Note: the PDK is modified. The flow below ran on IHP SG13G2 with a modified .lib file, in which the cells' delays, pin capacitances and power were randomly rescaled. The results are therefore not those of the original IHP SG13G2. The other PDK files (.lef, .gds, wire RC) are unchanged.

--- src/rtl/sync_tx_scheduler.sv ---
// Source-side scheduler for the bus-enable synchronizer crossing.
// Define SYNC_SCHED_FIXED_PRIO_EN for fixed priority instead of round-robin.
module sync_tx_scheduler #(
  parameter int NUM_REQ     = 4,
  parameter int DATA_WIDTH  = 8,
  parameter int HOLD_CYCLES = 3,
  parameter int GAP_CYCLES  = 2,
  localparam int IDW = $clog2(NUM_REQ)
) (
  input  logic                          CLK,
  input  logic                          RST,
  input  logic [NUM_REQ-1:0]            req,
  input  logic [NUM_REQ*DATA_WIDTH-1:0] req_data,
  output logic [NUM_REQ-1:0]            gnt,
  output logic [DATA_WIDTH-1:0]         unsync_bus,
  output logic                          bus_enable,
  output logic [IDW-1:0]                src_id,
  output logic                          busy
);

  localparam int MAXC =
    (HOLD_CYCLES > GAP_CYCLES) ? HOLD_CYCLES : GAP_CYCLES;
  localparam int CW = $clog2(MAXC) + 1;

  typedef enum logic [1:0] {
    IDLE,
    HOLD,
    GAP
  } state_t;

  state_t                  state, state_nxt;
  logic [CW-1:0]           cnt, cnt_nxt;
  logic [NUM_REQ-1:0]      gnt_nxt;
  logic [DATA_WIDTH-1:0]   bus_nxt;
  logic                    en_nxt;
  logic [IDW-1:0]          id_nxt;
  logic                    busy_nxt;
  logic [IDW-1:0]          win;
  logic [IDW-1:0]          rr_ptr;
  logic [IDW-1:0]          rr_nxt;

  // Descending scan so the lowest search offset is assigned last and wins.
  always_comb begin
    win = '0;
`ifdef SYNC_SCHED_FIXED_PRIO_EN
    for (int i = NUM_REQ - 1; i >= 0; i--)
      if (req[i]) win = IDW'(i);
`else
    for (int i = NUM_REQ - 1; i >= 0; i--)
      if (req[(int'(rr_ptr) + i) % NUM_REQ])
        win = IDW'((int'(rr_ptr) + i) % NUM_REQ);
`endif
  end

  always_comb begin
    state_nxt = state;
    cnt_nxt   = cnt;
    gnt_nxt   = '0;
    bus_nxt   = unsync_bus;
    en_nxt    = bus_enable;
    id_nxt    = src_id;
    busy_nxt  = busy;
    rr_nxt    = rr_ptr;
    unique case (state)
      IDLE: begin
        if (|req) begin
          state_nxt    = HOLD;
          cnt_nxt      = CW'(HOLD_CYCLES - 1);
          gnt_nxt[win] = 1'b1;
          bus_nxt      = req_data[int'(win)*DATA_WIDTH +: DATA_WIDTH];
          en_nxt       = 1'b1;
          id_nxt       = win;
          busy_nxt     = 1'b1;
          rr_nxt       = IDW'((int'(win) + 1) % NUM_REQ);
        end
      end
      HOLD: begin
        if (cnt == '0) begin
          state_nxt = GAP;
          cnt_nxt   = CW'(GAP_CYCLES - 1);
          en_nxt    = 1'b0;
        end else begin
          cnt_nxt = cnt - CW'(1);
        end
      end
      GAP: begin
        if (cnt == '0) begin
          state_nxt = IDLE;
          busy_nxt  = 1'b0;
        end else begin
          cnt_nxt = cnt - CW'(1);
        end
      end
      default: begin
        state_nxt = IDLE;
        busy_nxt  = 1'b0;
        en_nxt    = 1'b0;
      end
    endcase
  end

  always_ff @(posedge CLK) begin
    if (RST) begin
      state      <= IDLE;
      cnt        <= '0;
      gnt        <= '0;
      unsync_bus <= '0;
      bus_enable <= 1'b0;
      src_id     <= '0;
      busy       <= 1'b0;
    end else begin
      state      <= state_nxt;
      cnt        <= cnt_nxt;
      gnt        <= gnt_nxt;
      unsync_bus <= bus_nxt;
      bus_enable <= en_nxt;
      src_id     <= id_nxt;
      busy       <= busy_nxt;
    end
  end

`ifdef SYNC_SCHED_FIXED_PRIO_EN
  assign rr_ptr = '0;
  logic unused_rr;
  assign unused_rr = ^rr_nxt;
`else
  always_ff @(posedge CLK) begin
    if (RST) rr_ptr <= '0;
    else     rr_ptr <= rr_nxt;
  end
`endif

endmodule

--- config.mk ---
export PLATFORM = ihp-sg13g2
export DESIGN_NAME = sync_tx_scheduler
export DESIGN_NICKNAME = d
export VERILOG_FILES = /design/src/rtl/sync_tx_scheduler.sv
export SDC_FILE = /design/constraint.sdc
export NUM_CORES = 1
export LEC_CHECK = 0
export ABC_AREA = 1
export BUFFER_PORTS_ARGS = -buffer_cell sg13g2_buf_2
export CELL_PAD_IN_SITES_DETAIL_PLACEMENT = 2
export CELL_PAD_IN_SITES_GLOBAL_PLACEMENT = 2
export CORE_MARGIN = 20
export CORE_UTILIZATION = 33
export DETAILED_ROUTE_END_ITERATION = 10
export LIB_FILES = /design/modified/sg13g2_stdcell_typ_1p20V_25C.lib
export PLACE_DENSITY = 0.87
export SYNTH_ARGS = -nofsm -noshare
export SYNTH_HDL_FRONTEND = slang
export SYNTH_SLANG_ARGS = --single-unit
--- constraint.sdc ---
create_clock -name CLK -period 2.4 [get_ports CLK]
set_input_delay 0.12 -clock CLK [delete_from_list [all_inputs] [get_ports CLK]]
set_output_delay 0.12 -clock CLK [all_outputs]
set_load 0.02 [all_outputs]
--- ihp-sg13g2_excerpts/config.mk ---
# From ihp-sg13g2/config.mk (excerpt)
# The design's config.mk overrides what is set with ?=.
export DONT_USE_CELLS += \
sg13g2_lgcp_1 \
sg13g2_sighold \
sg13g2_slgcp_1 \
sg13g2_dfrbp_2
export CORE_MARGIN ?= 17.5
export PLACE_DENSITY ?= 0.65
export MIN_ROUTING_LAYER    ?= Metal2
export MAX_ROUTING_LAYER    ?= Metal5
--- ihp-sg13g2_excerpts/tech.lef ---
# From ihp-sg13g2/lef/sg13g2_tech.lef (excerpt)
LAYER Metal1
  TYPE ROUTING ;
  DIRECTION HORIZONTAL ;
  PITCH 0.42 ;
  WIDTH 0.16 ;
END Metal1
LAYER Metal2
  TYPE ROUTING ;
  DIRECTION VERTICAL ;
  PITCH 0.48 ;
  WIDTH 0.20 ;
END Metal2
LAYER Metal3
  TYPE ROUTING ;
  DIRECTION HORIZONTAL ;
  PITCH 0.42 ;
  WIDTH 0.20 ;
END Metal3
LAYER Metal4
  TYPE ROUTING ;
  DIRECTION VERTICAL ;
  PITCH 0.48 ;
  WIDTH 0.20 ;
END Metal4
LAYER Metal5
  TYPE ROUTING ;
  DIRECTION HORIZONTAL ;
  PITCH 0.42 ;
  WIDTH 0.20 ;
END Metal5
# From ihp-sg13g2/lef/sg13g2_stdcell.lef (excerpt)
SITE CoreSite
  CLASS CORE ;
  SIZE 0.48 BY 3.78 ;
END CoreSite
--- ihp-sg13g2_excerpts/setRC.tcl ---
# From ihp-sg13g2/setRC.tcl (excerpt)
# kohm/um and pF/um, for estimates until the routed wires are extracted.
set_layer_rc -layer Metal2 -resistance 2.53519E-03 -capacitance 1.69121E-04
set_layer_rc -layer Metal3 -resistance 1.54329E-03 -capacitance 1.82832E-04
set_layer_rc -layer Metal4 -resistance 6.31424E-04 -capacitance 1.66454E-04
set_layer_rc -layer Metal5 -resistance 6.84051E-04 -capacitance 8.57431E-05
set_wire_rc -signal -resistance 2.07259E-03 -capacitance 1.73072E-04
set_wire_rc -clock -resistance 2.48603E-03 -capacitance 1.44812E-04
--- ihp-sg13g2_excerpts/modified/cells.lib ---
/* modified .lib: these are not the original PDK's values */
/* An excerpt, not the whole library; the values are the modified ones that the flow read. It holds,
   for a selection of cell families, the type with the most total area after synthesis (run 1). It
   also covers part of the worst setup path after synthesis (run 1). Delay tables are given for some
   arcs of that path, cut to the rows and columns near its slews and loads. The other tables are
   samples, cut to their first index points. Other cells, attributes and tables are omitted. */
/* /design/modified/sg13g2_stdcell_typ_1p20V_25C.lib (modified) */
library (sg13g2_stdcell_typ_1p20V_25C) {
  delay_model : table_lookup;
  capacitive_load_unit (1,pf);
  leakage_power_unit : "1pW";
  time_unit : "1ns";
  voltage_unit : "1V";
  input_threshold_pct_fall : 50;
  input_threshold_pct_rise : 50;
  nom_voltage : 1.2;
  output_threshold_pct_fall : 50;
  output_threshold_pct_rise : 50;
  slew_lower_threshold_pct_fall : 20;
  slew_lower_threshold_pct_rise : 20;
  slew_upper_threshold_pct_fall : 80;
  slew_upper_threshold_pct_rise : 80;
  power_lut_template (POWER_7x7ds1) {
    variable_1 : input_transition_time;
    variable_2 : total_output_net_capacitance;
  }
  lu_table_template (TIMING_DELAY_7x7ds1) {
    variable_1 : input_net_transition;
    variable_2 : total_output_net_capacitance;
  }
  power_lut_template (passive_POWER_7x1ds1) {
    variable_1 : input_transition_time;
  }
  cell (sg13g2_a21oi_1) {
    area : 9.072;
    cell_leakage_power : 99.595;
    pin (Y) {
      direction : "output";
      function : "!((A1*A2)+B1)";
      max_capacitance : 0.3;
      timing () {
        related_pin : "A1";
        timing_sense : negative_unate;
        timing_type : combinational;
        cell_rise (TIMING_DELAY_7x7ds1) {
          index_1 ("0.0186, 0.0966, 0.174");
          index_2 ("0.001, 0.0234, 0.039");
          values ( \
            "0.0600451, 0.22874, 0.343982", \
            "0.0929892, 0.270287, 0.386072", \
            "0.111023, 0.305219, 0.422477" \
          );
        }
      }
    }
    pin (A1) {
      direction : "input";
      capacitance : 0.00406879;
    }
    pin (A2) {
      direction : "input";
      capacitance : 0.00411681;
    }
    pin (B1) {
      direction : "input";
      capacitance : 0.00388569;
    }
  }
  cell (sg13g2_buf_16) {
    area : 45.36;
    pin (X) {
      direction : "output";
      function : "A";
      max_capacitance : 4.8;
      timing () {
        related_pin : "A";
        timing_sense : positive_unate;
        timing_type : combinational;
        cell_rise (TIMING_DELAY_7x7ds1) {
          index_1 ("0.0966, 0.174");
          index_2 ("0.001, 0.3744, 0.624");
          values ( \
            "0.0954822, 0.172152, 0.216999", \
            "0.120387, 0.199112, 0.243761" \
          );
        }
      }
    }
    pin (A) {
      direction : "input";
      capacitance : 0.0161974;
    }
  }
  cell (sg13g2_buf_8) {
    area : 23.5872;
    cell_leakage_power : 394.833;
    pin (X) {
      direction : "output";
      function : "A";
      max_capacitance : 2.4;
    }
    pin (A) {
      direction : "input";
      capacitance : 0.00813749;
    }
  }
  cell (sg13g2_dfrbpq_1) {
    area : 48.9888;
    cell_leakage_power : 239.943;
    pin (Q) {
      direction : "output";
      function : "IQ";
      max_capacitance : 0.3;
      timing () {
        related_pin : "CLK";
        timing_sense : non_unate;
        timing_type : rising_edge;
        cell_rise (TIMING_DELAY_7x7ds1) {
          index_1 ("0.0186, 0.0966");
          index_2 ("0.001, 0.0234, 0.039");
          values ( \
            "0.212584, 0.301316, 0.360226", \
            "0.263681, 0.353195, 0.412262" \
          );
        }
      }
    }
    pin (CLK) {
      direction : "input";
      capacitance : 0.00315744;
      internal_power () {
        rise_power (passive_POWER_7x1ds1) {
          index_1 ("0.0186, 0.0966, 0.174");
          values ( \
            "0.00905838, 0.00874161, 0.00876326" \
          );
        }
      }
    }
    pin (D) {
      direction : "input";
      capacitance : 0.00161837;
    }
    pin (RESET_B) {
      direction : "input";
      capacitance : 0.00579879;
    }
    ff (IQ,IQN) {
      clear : "RESET_B'";
      clocked_on : "CLK";
      next_state : "D";
    }
  }
  cell (sg13g2_inv_1) {
    area : 5.4432;
    cell_leakage_power : 45.3623;
    pin (Y) {
      direction : "output";
      function : "!(A)";
      max_capacitance : 0.3;
      timing () {
        related_pin : "A";
        timing_sense : negative_unate;
        timing_type : combinational;
        cell_rise (TIMING_DELAY_7x7ds1) {
          index_1 ("0.0186, 0.0966");
          index_2 ("0.001, 0.0234");
          values ( \
            "0.0183026, 0.0755582", \
            "0.0354517, 0.113367" \
          );
        }
      }
      internal_power () {
        related_pin : "A";
        rise_power (POWER_7x7ds1) {
          index_1 ("0.0186, 0.0966");
          index_2 ("0.001, 0.0234, 0.039");
          values ( \
            "0.000895838, 0.00115199, 0.00114847", \
            "0.000895573, 0.0010094, 0.00105463" \
          );
        }
      }
    }
    pin (A) {
      direction : "input";
      capacitance : 0.00298215;
    }
  }
  cell (sg13g2_nand2_1) {
    area : 7.2576;
    cell_leakage_power : 31.6858;
    pin (Y) {
      direction : "output";
      function : "!(A*B)";
      max_capacitance : 0.3;
      timing () {
        related_pin : "A";
        timing_sense : negative_unate;
        timing_type : combinational;
        cell_rise (TIMING_DELAY_7x7ds1) {
          index_1 ("0.0186, 0.0966");
          index_2 ("0.001, 0.0234");
          values ( \
            "0.020219, 0.0773057", \
            "0.038898, 0.115267" \
          );
        }
      }
      timing () {
        related_pin : "B";
        timing_sense : negative_unate;
        timing_type : combinational;
        cell_fall (TIMING_DELAY_7x7ds1) {
          index_1 ("0.0186, 0.0966");
          index_2 ("0.001, 0.0234");
          values ( \
            "0.0312042, 0.114076", \
            "0.053128, 0.146903" \
          );
        }
      }
      internal_power () {
        related_pin : "B";
        rise_power (POWER_7x7ds1) {
          index_1 ("0.0186, 0.0966, 0.174");
          index_2 ("0.001, 0.0234");
          values ( \
            "0.00187979, 0.00202197", \
            "0.00173278, 0.00189078", \
            "0.00184489, 0.00183136" \
          );
        }
      }
    }
    pin (A) {
      direction : "input";
      capacitance : 0.00271277;
    }
    pin (B) {
      direction : "input";
      capacitance : 0.00279943;
    }
  }
  cell (sg13g2_nand2_2) {
    area : 10.8864;
    pin (Y) {
      direction : "output";
      function : "!(A*B)";
      max_capacitance : 0.6;
      timing () {
        related_pin : "B";
        timing_sense : negative_unate;
        timing_type : combinational;
        cell_fall (TIMING_DELAY_7x7ds1) {
          index_1 ("0.0186, 0.0966, 0.174");
          index_2 ("0.001, 0.0468");
          values ( \
            "0.0298504, 0.118535", \
            "0.0510464, 0.151436", \
            "0.0629464, 0.179516" \
          );
        }
      }
    }
    pin (A) {
      direction : "input";
      capacitance : 0.00525612;
    }
    pin (B) {
      direction : "input";
      capacitance : 0.00537034;
    }
  }
  cell (sg13g2_nor2_1) {
    area : 7.2576;
    cell_leakage_power : 44.7787;
    pin (Y) {
      direction : "output";
      function : "!(A+B)";
      max_capacitance : 0.3;
      timing () {
        related_pin : "A";
        timing_sense : negative_unate;
        timing_type : combinational;
        cell_rise (TIMING_DELAY_7x7ds1) {
          index_1 ("0.0186, 0.0966");
          index_2 ("0.001, 0.0234, 0.039");
          values ( \
            "0.0482401, 0.198855, 0.3021", \
            "0.0754522, 0.234646, 0.338239" \
          );
        }
      }
    }
    pin (A) {
      direction : "input";
      capacitance : 0.00334475;
    }
    pin (B) {
      direction : "input";
      capacitance : 0.00321097;
    }
  }
  cell (sg13g2_o21ai_1) {
    area : 9.072;
    cell_leakage_power : 65.8528;
    pin (Y) {
      direction : "output";
      function : "!((A1+A2)*B1)";
      max_capacitance : 0.3;
      timing () {
        related_pin : "A1";
        timing_sense : negative_unate;
        timing_type : combinational;
        cell_rise (TIMING_DELAY_7x7ds1) {
          index_1 ("0.0186, 0.0966, 0.174");
          index_2 ("0.001, 0.0234");
          values ( \
            "0.090236, 0.301896", \
            "0.12872, 0.345643", \
            "0.153743, 0.383083" \
          );
        }
      }
    }
    pin (A1) {
      direction : "input";
      capacitance : 0.00407958;
    }
    pin (A2) {
      direction : "input";
      capacitance : 0.00404213;
    }
    pin (B1) {
      direction : "input";
      capacitance : 0.00388365;
    }
  }
  cell (sg13g2_tiehi) {
    area : 7.2576;
    cell_leakage_power : 22.6458;
    pin (L_HI) {
      direction : "output";
      function : "1";
    }
  }
}
The following results are with the modified .lib, not the original.
# Use of the excerpt's cells after synthesis (run 1)
[synth_cells_by_type]
columns = ["cell_type", "count", "total_area_um2"]
rows = [
  ["dfrbpq_1", 23, 1126.7],
  ["nand2_1", 72, 522.5],
  ["inv_1", 61, 332.0],
  ["nand2_2", 18, 196.0],
  ["o21ai_1", 16, 145.2],
  ["buf_8", 3, 70.8],
  ["buf_16", 1, 45.4],
  ["nor2_1", 4, 29.0],
  ["a21oi_1", 2, 18.1],
  ["tiehi", 1, 7.3],
  ["types not in the excerpt (10)", 60, 580.6],
  ["all cells", 261, 3073.6],
]

# Slew, load and delay along the worst setup path after synthesis (run 1)
# No wires, ideal clock.
[synth_path_start]
path_kind = "reg2reg"
launch_clk_at_ns = 0.0000
[synth_arcs]
columns = ["cell_type", "arc", "edges", "in_slew_ns", "load_cap_pF", "arc_delay_ns", "t_out_ns"]
rows = [
  ["dfrbpq_1", "CLK to Q", "rise to rise", 0.0000, 0.0165, 0.2616, 0.2616],
  ["buf_16", "A to X", "rise to rise", 0.1041, 0.0460, 0.1072, 0.3687],
  ["inv_8", "A to Y", "rise to fall", 0.0298, 0.0352, 0.0260, 0.3947],
  ["nand2_1", "A to Y", "fall to rise", 0.0192, 0.0029, 0.0252, 0.4200],
  ["nand2_1", "B to Y", "rise to fall", 0.0317, 0.0052, 0.0506, 0.4706],
  ["nand2_2", "A to Y", "fall to rise", 0.0383, 0.0055, 0.0287, 0.4993],
  ["nand2_1", "A to Y", "rise to fall", 0.0254, 0.0029, 0.0359, 0.5352],
  ["inv_1", "A to Y", "fall to rise", 0.0273, 0.0053, 0.0318, 0.5670],
  ["nand2_2", "A to Y", "rise to fall", 0.0280, 0.0078, 0.0407, 0.6077],
  ["nand3_1", "A to Y", "fall to rise", 0.0333, 0.0056, 0.0391, 0.6467],
  ["nand2_2", "B to Y", "rise to fall", 0.0370, 0.0426, 0.1178, 0.7646],
  ["buf_8", "A to X", "fall to fall", 0.1196, 0.0270, 0.1193, 0.8838],
  ["nand3_1", "A to Y", "fall to rise", 0.0298, 0.0029, 0.0309, 0.9148],
  ["nand3_1", "C to Y", "rise to fall", 0.0380, 0.0029, 0.0670, 0.9818],
  ["inv_1", "A to Y", "fall to rise", 0.0461, 0.0028, 0.0294, 1.0112],
  ["nand2_1", "A to Y", "rise to fall", 0.0225, 0.0027, 0.0342, 1.0454],
  ["nand2_1", "A to Y", "fall to rise", 0.0256, 0.0030, 0.0272, 1.0726],
  ["inv_1", "A to Y", "rise to fall", 0.0244, 0.0016, 0.0204, 1.0930],
]
[synth_capture]
arrival_time_ns = 1.0930
t_required_ns = 2.2439
slack_ns = 1.1509

The following results are with the modified .lib, not the original.
==> results.toml, run 1 <==
[timing]
drv_fanout = 0
fin_crit_ps = 1770
finalSetupTns_ps = 0
worstMarginPinSlew_ps = 307
rsz0062_at_grt = "no"
skew_ps = 6.65
finalSetupViolCount = 0
max_freq_ghz = 0.566
finalHoldViolCount = 0
fin_crit_sh_pct = 73.6
relSlewSlack_pct = 87.7
slew_viol_final = 0

[worst_setup_path]
arrival_ps = 1810
cp_max_fo = 8
worstSetupStartpointType = "flip-flop"
cp.required_ps = 2440
critical_path_class = "flip-flop to flip-flop"
cp-end-kind = "flip-flop"

[floorplanning]
rows = 24
die_x_um = 137
io_pins = 54
die_h_um = 137
initial_utilization_pct = 35.3
dieArea_mm2 = 0.0186
coreArea_mm2 = 0.00871
tap_cells = 0

[cts]
clock_latency_ps = 200
cts.path.max_buffers = 2
cts_hold_buf = 0
htree_levels = 2
clk_pin_slew_ps = 50
ctsResizeCount = 0
numCtsBuffers = 5
cts_root_buf = "buf_4"
postCtsSetupBuffers = 0
cts_sinks = 23
cts_tree = "built"

[pwr]
switching_power_mw = 0.956
p_sw_share_pct = 48.0
power_density_mw_per_mm2 = 536
p_int_mw = 1.04
p_leak_nw = 126
pwr-share-seq_pct = 33.2
p_clk_share_pct = 9.0
ir_drop_mv = 4.37
combPwrFrac_pct = 57.9

[placement]
hpwl_mm = 6.84
place.gp.congestion = 0.545
portBuffers = 53
place_area_mm2 = 0.00363

[worst_hold_path]
hp-class = "input port to flip-flop"

[global_route]
grt_usage_pct = 6.18
grt_max_degree = 9
antenna_found_initial = 0
grt_pass1_vias = 1925
grt_overflow = 0
grt_pass1_wl_mm = 12.7

[yosys]
synth-compound-area-share_pct = 5.73
synthCells = 261
synth-xor-area-share_pct = 0
synth_comb_area_leader = "simple AND/OR/NAND/NOR gates"
synth_area_mm2 = 0.00307
avgSynthCellArea_um2 = 11.8
yosys.area_share.simple_pct = 39.7
ys_ff_latch = 23
seq_area_frac_synth_pct = 36.7
yosys_warnings = 1
synth_mux_area_share_pct = 0
synth.distinct_cells = 20

[run]
max_cap_viol_count = 0

[final_layout]
final_area_mm2 = 0.00371
drive_above_1_share_pct = 24.1
n_fill_cell = 667
nets = 384
final_common_cell = "nand2_1"
area.growth.synth_to_final_pct = 20.8
final_cell_mix = "nand2_1 (72), inv_1 (61), buf_2 (53)"
n_antenna_cell = 0

[outcome]
status = "finished clean"

[route]
ant_nets = 0
wirelength_mm = 8.02
num_vias = 1693
drt_iter0_markers = 53
drc_errors = 0
via_per_inst = 4.91
routedWlPerCell_um = 23.2
first_pass_iters = 4
-- metal layers --
metal	vias up	wire length, um	global-route usage [%]
Metal5	-	0	0
Metal4	0	36	0
Metal3	7	3400	9.73
Metal2	744	4590	15.7
Metal1	942	-	-
-- synthesized netlist by cell type --
library cell  instances  area (um2)
nand2_1              72         523
inv_1                61         332
nand3_1              41         372
dfrbpq_1             23        1130
nand2_2              18         196
o21ai_1              16         145
nand2b_1              6        54.4
nor2_1                4        29.0
buf_4                 3        43.5
buf_8                 3        70.8
a21oi_1               2        18.1
inv_2                 2        14.5
nand3b_1              2        25.4
nor2_2                2        21.8
a21o_1                1        12.7
buf_1                 1        7.26
buf_16                1        45.4
inv_4                 1        10.9
inv_8                 1        18.1
tiehi                 1        7.26
-- through the flow --
step | utilization (%) | hold WS (ps) | setup WS [ps] | power [mW] | instances
2_1_floorplan | - | 192 | 1150 | 1.60 | 283
3_3_place_gp | 41.6 | 296 | 689 | 1.79 | 339
3_5_place_dp | 41.6 | 290 | 664 | 1.84 | 339
4_1_cts | 42.6 | 69.7 | 623 | 2.03 | 345
5_1_grt | 42.6 | 67.6 | 430 | 2.20 | 345
6_report | 42.6 | 77.6 | 633 | 1.99 | 345
-- cell type report --
class / instances / area [um2] / area share (%)
clock buffer: 6 / 87.1 / 2.34
inverter: 65 / 376 / 10.1
multi-input combinational: 164 / 1400 / 37.6
sequential: 23 / 1130 / 30.3
tie: 23 / 167 / 4.49
timing repair buffer: 64 / 561 / 15.1
-- path summary, 6_finish.rpt --
path	slack, ps	from	end	cells after the start
min reg2reg	360	cnt[2]	cnt[2]	2
max reg2reg	630	rr_ptr[0]	unsync_bus[7]	18
min	80	RST	state[0]	2
max	630	rr_ptr[0]	unsync_bus[7]	18
-- state kept, by name, indices dropped and copies added (netlist names) --
| signal | count |
|---|---|
| bus_enable | 1 |
| busy | 1 |
| cnt | 3 |
| gnt | 4 |
| rr_ptr | 2 |
| src_id | 2 |
| state | 2 |
| unsync_bus | 8 |
-- logic make-up after synthesis --
logic type	Yosys count
other cells	1
simple gates	145
compound gates	19
flops	23
buf+inv	73
-- power by group through the flow --
stage,clock [mW],combinational (mW),sequential [mW]
detailed placement,0,1.17,0.669
global placement,0,1.12,0.667
finish,0.178,1.15,0.661
CTS,0.185,1.18,0.663
global route,0.198,1.33,0.676
floorplan,0,0.897,0.699
-- worst max-delay path, cell delays in order, from the launching register on --
cell	delay, ps
dfrbpq_1	440
nand2_1	110
nand2_2	60
nand2_1	50
inv_1	30
nand2_1	40
nand2_1	30
nand2_1	40
nand2_1	40
nand2_2	70
buf_1	140
buf_1	170
nor2_2	150
nand2_1	80
nand2_1	40
inv_1	30
nand2_1	30
nand2_1	40
inv_1	30
Note: power is estimated with default switching activity, not from simulation.
==> run 2, diff against run 1 <==
--- a/config.mk
+++ b/config.mk
@@ -5,15 +5,15 @@
 export SDC_FILE = /design/constraint.sdc
 export NUM_CORES = 1
 export LEC_CHECK = 0
-export ABC_AREA = 1
+export ABC_AREA = 0
 export BUFFER_PORTS_ARGS = -buffer_cell sg13g2_buf_2
 export CELL_PAD_IN_SITES_DETAIL_PLACEMENT = 2
 export CELL_PAD_IN_SITES_GLOBAL_PLACEMENT = 2
 export CORE_MARGIN = 20
-export CORE_UTILIZATION = 33
+export CORE_UTILIZATION = 31
 export DETAILED_ROUTE_END_ITERATION = 10
 export LIB_FILES = /design/modified/sg13g2_stdcell_typ_1p20V_25C.lib
-export PLACE_DENSITY = 0.87
+export PLACE_DENSITY = 0.8
 export SYNTH_ARGS = -nofsm -noshare
 export SYNTH_HDL_FRONTEND = slang
 export SYNTH_SLANG_ARGS = --single-unit
==> constraint.sdc (replaced) <==
create_clock -name CLK -period 1.7 [get_ports CLK]
set_input_delay 0.085 -clock CLK [delete_from_list [all_inputs] [get_ports CLK]]
set_output_delay 0.085 -clock CLK [all_outputs]
set_load 0.02 [all_outputs]
The following results are with the modified .lib, not the original.
==> run 2 against run 1 <==
Synthesized area shrank 25%. Setup slack got worse by 560 ps. Design area is 16% lower. Largest power group is now registers. Critical path type unchanged. Clock power rose by 48%. Maximum frequency is 8.7% higher. Critical endpoint unchanged.
==> results.toml, run 2 <==
[timing]
finalSetupViolCount = 0
max_freq_ghz = 0.615
skew_ps = 5.11
relSlewSlack_pct = 87.5
drv_fanout = 0
worstMarginPinSlew_ps = 312
slew_viol_final = 0
finalSetupTns_ps = 0
finalHoldViolCount = 0
fin_crit_sh_pct = 95.6
fin_crit_ps = 1630

[route]
ant_nets = 0
drt_iter0_markers = 54
first_pass_iters = 4
num_vias = 1235
wirelength_mm = 6.26
via_per_inst = 5.42
drc_errors = 0
routedWlPerCell_um = 27.4

[final_layout]
final_cell_mix = "buf_2 (56), nand2_1 (23), tiehi (23)"
final_common_cell = "buf_2"
area.growth.synth_to_final_pct = 35.4
final_area_mm2 = 0.00314
n_fill_cell = 490
largest_register = "unsync_bus"
largest_reg_flops = 8
drive_above_1_share_pct = 29.4
n_antenna_cell = 0
top_regs = "unsync_bus x8, gnt x4, cnt x3"
nets = 265

[floorplanning]
dieArea_mm2 = 0.0160
coreArea_mm2 = 0.00715
tap_cells = 0
io_pins = 54
die_h_um = 126
die_x_um = 126
rows = 22
initial_utilization_pct = 32.4

[worst_hold_path]
hp-class = "input port to flip-flop"

[placement]
hpwl_mm = 5.29
place.gp.congestion = 0.561
place_area_mm2 = 0.00300
portBuffers = 53

[global_route]
grt_pass1_vias = 1370
grt_overflow = 0
grt_pass1_wl_mm = 9.51
grt_max_degree = 9
grt_usage_pct = 5.47
antenna_found_initial = 0

[worst_setup_path]
cp-end-kind = "flip-flop"
cp.required_ps = 1750
critical_path_class = "flip-flop to flip-flop"
worstSetupStartpointType = "flip-flop"
cp_max_fo = 8
arrival_ps = 1680

[cts]
htree_levels = 2
cts_tree = "built"
cts.path.max_buffers = 2
cts_root_buf = "buf_4"
numCtsBuffers = 5
clk_pin_slew_ps = 50
cts_sinks = 23
clock_latency_ps = 210

[yosys]
synth_top_area_share_pct = 48.7
ys_ff_latch = 23
synth_top_cell_by_area = "dfrbpq_1"
synth.distinct_cells = 24
synth_commonest_cells = "dfrbpq_1 (23), nand2_1 (23), mux2_1 (17)"
ys.flop_type = "dfrbpq_1"
seq_area_frac_synth_pct = 48.7
synth_area_mm2 = 0.00232
yosys_warnings = 1
synth_area_leaders = "dfrbpq_1 (49%), mux2_1 (13%), nand2_1 (7.2%), a21oi_1 (4.7%), a22oi_1 (4.2%)"
synthCells = 137
avgSynthCellArea_um2 = 16.9

[pwr]
ir_drop_mv = 2.54
power_density_mw_per_mm2 = 471
p_leak_nw = 108

[run]
max_cap_viol_count = 0

[outcome]
status = "finished clean"
[run 2: changes by cell type in the layout (fill, tap and decap cells not counted), moves of 11 or more]
cell and change:
inv_1 -55, mux2_1 +17, nand2_1 -49, nand2_2 -18, nand3_1 -41, o21ai_1 -11
[run 2: metrics by stage]
step | cells | utilization (%) | worst slack [ps] | total power [mW] | hold slack [ps]
after floorplan | 159 | - | -9.65 | 1.04 | 346
after global placement | 218 | 42.1 | 104 | 1.19 | 382
after detailed placement | 218 | 42.1 | -27.9 | 1.21 | 393
after CTS | 226 | 43.6 | 13.5 | 1.48 | 189
after global routing | 228 | 43.9 | -0.338 | 1.56 | 201
final | 228 | 43.9 | 74.9 | 1.48 | 188
[run 2: cells by family (layout without fill, tap and decap cells)]
family,count (synthesis),count (layout),share of synthesized area (%)
other cells,1,23,0.314
xor+xnor,1,1,0.627
simple gates,52,52,19.3
compound gates,30,30,13.3
mux,17,17,13.3
flops,23,23,48.7
buf+inv,13,82,4.47
[run 2: worst paths after layout]
check             startpoint             to  slack [ps]  cells after the start
setup reg to reg   rr_ptr[1]  unsync_bus[7]          70                      8
hold reg to reg    src_id[1]      src_id[1]         410                      2
setup / recovery   rr_ptr[1]  unsync_bus[7]          70                      8
hold / removal           RST           busy         190                      3
[run 2: metal layers]
metal   part of all wire [%]  track usage, %  wire [um]
Metal5                     0               0          0
Metal4                  0.50               0         31
Metal3                    38            7.77       2400
Metal2                    61            15.1       3820
[run 2: area by class of cell]
cell class / instances / area, um2 / share of cell area [%]
sequential: 23 / 1130 / 36.0
clock buffer: 8 / 102 / 3.24
multi-input combinational: 100 / 1080 / 34.4
timing repair buffer: 68 / 628 / 20.0
inverter: 6 / 32.7 / 1.04
tie: 23 / 167 / 5.32
[run 2: repair_timing]
| item | in CTS | in global routing |
|---|---|---|
| hold buffers | 0 | 0 |
| setup buffers | 0 | 2 |
| resized for setup | 1 | 1 |
| pin swaps | 1 | 2 |
| setup endpoints to repair | 4 | 6 |
[run 2: critical path, cell delays in order, from the launching register on]
cell	delay (ps)
dfrbpq_2	270
mux2_1	260
a221oi_1	220
buf_2	160
buf_8	100
buf_2	110
mux2_1	270
nand2_1	50
nand2_1	50
[run 2: report_power, final]
group / internal (mW) / switching (mW)
Sequential: 0.712 / 0.0410
Clock: 0.126 / 0.138
Combinational: 0.198 / 0.260
Total: 1.04 / 0.439
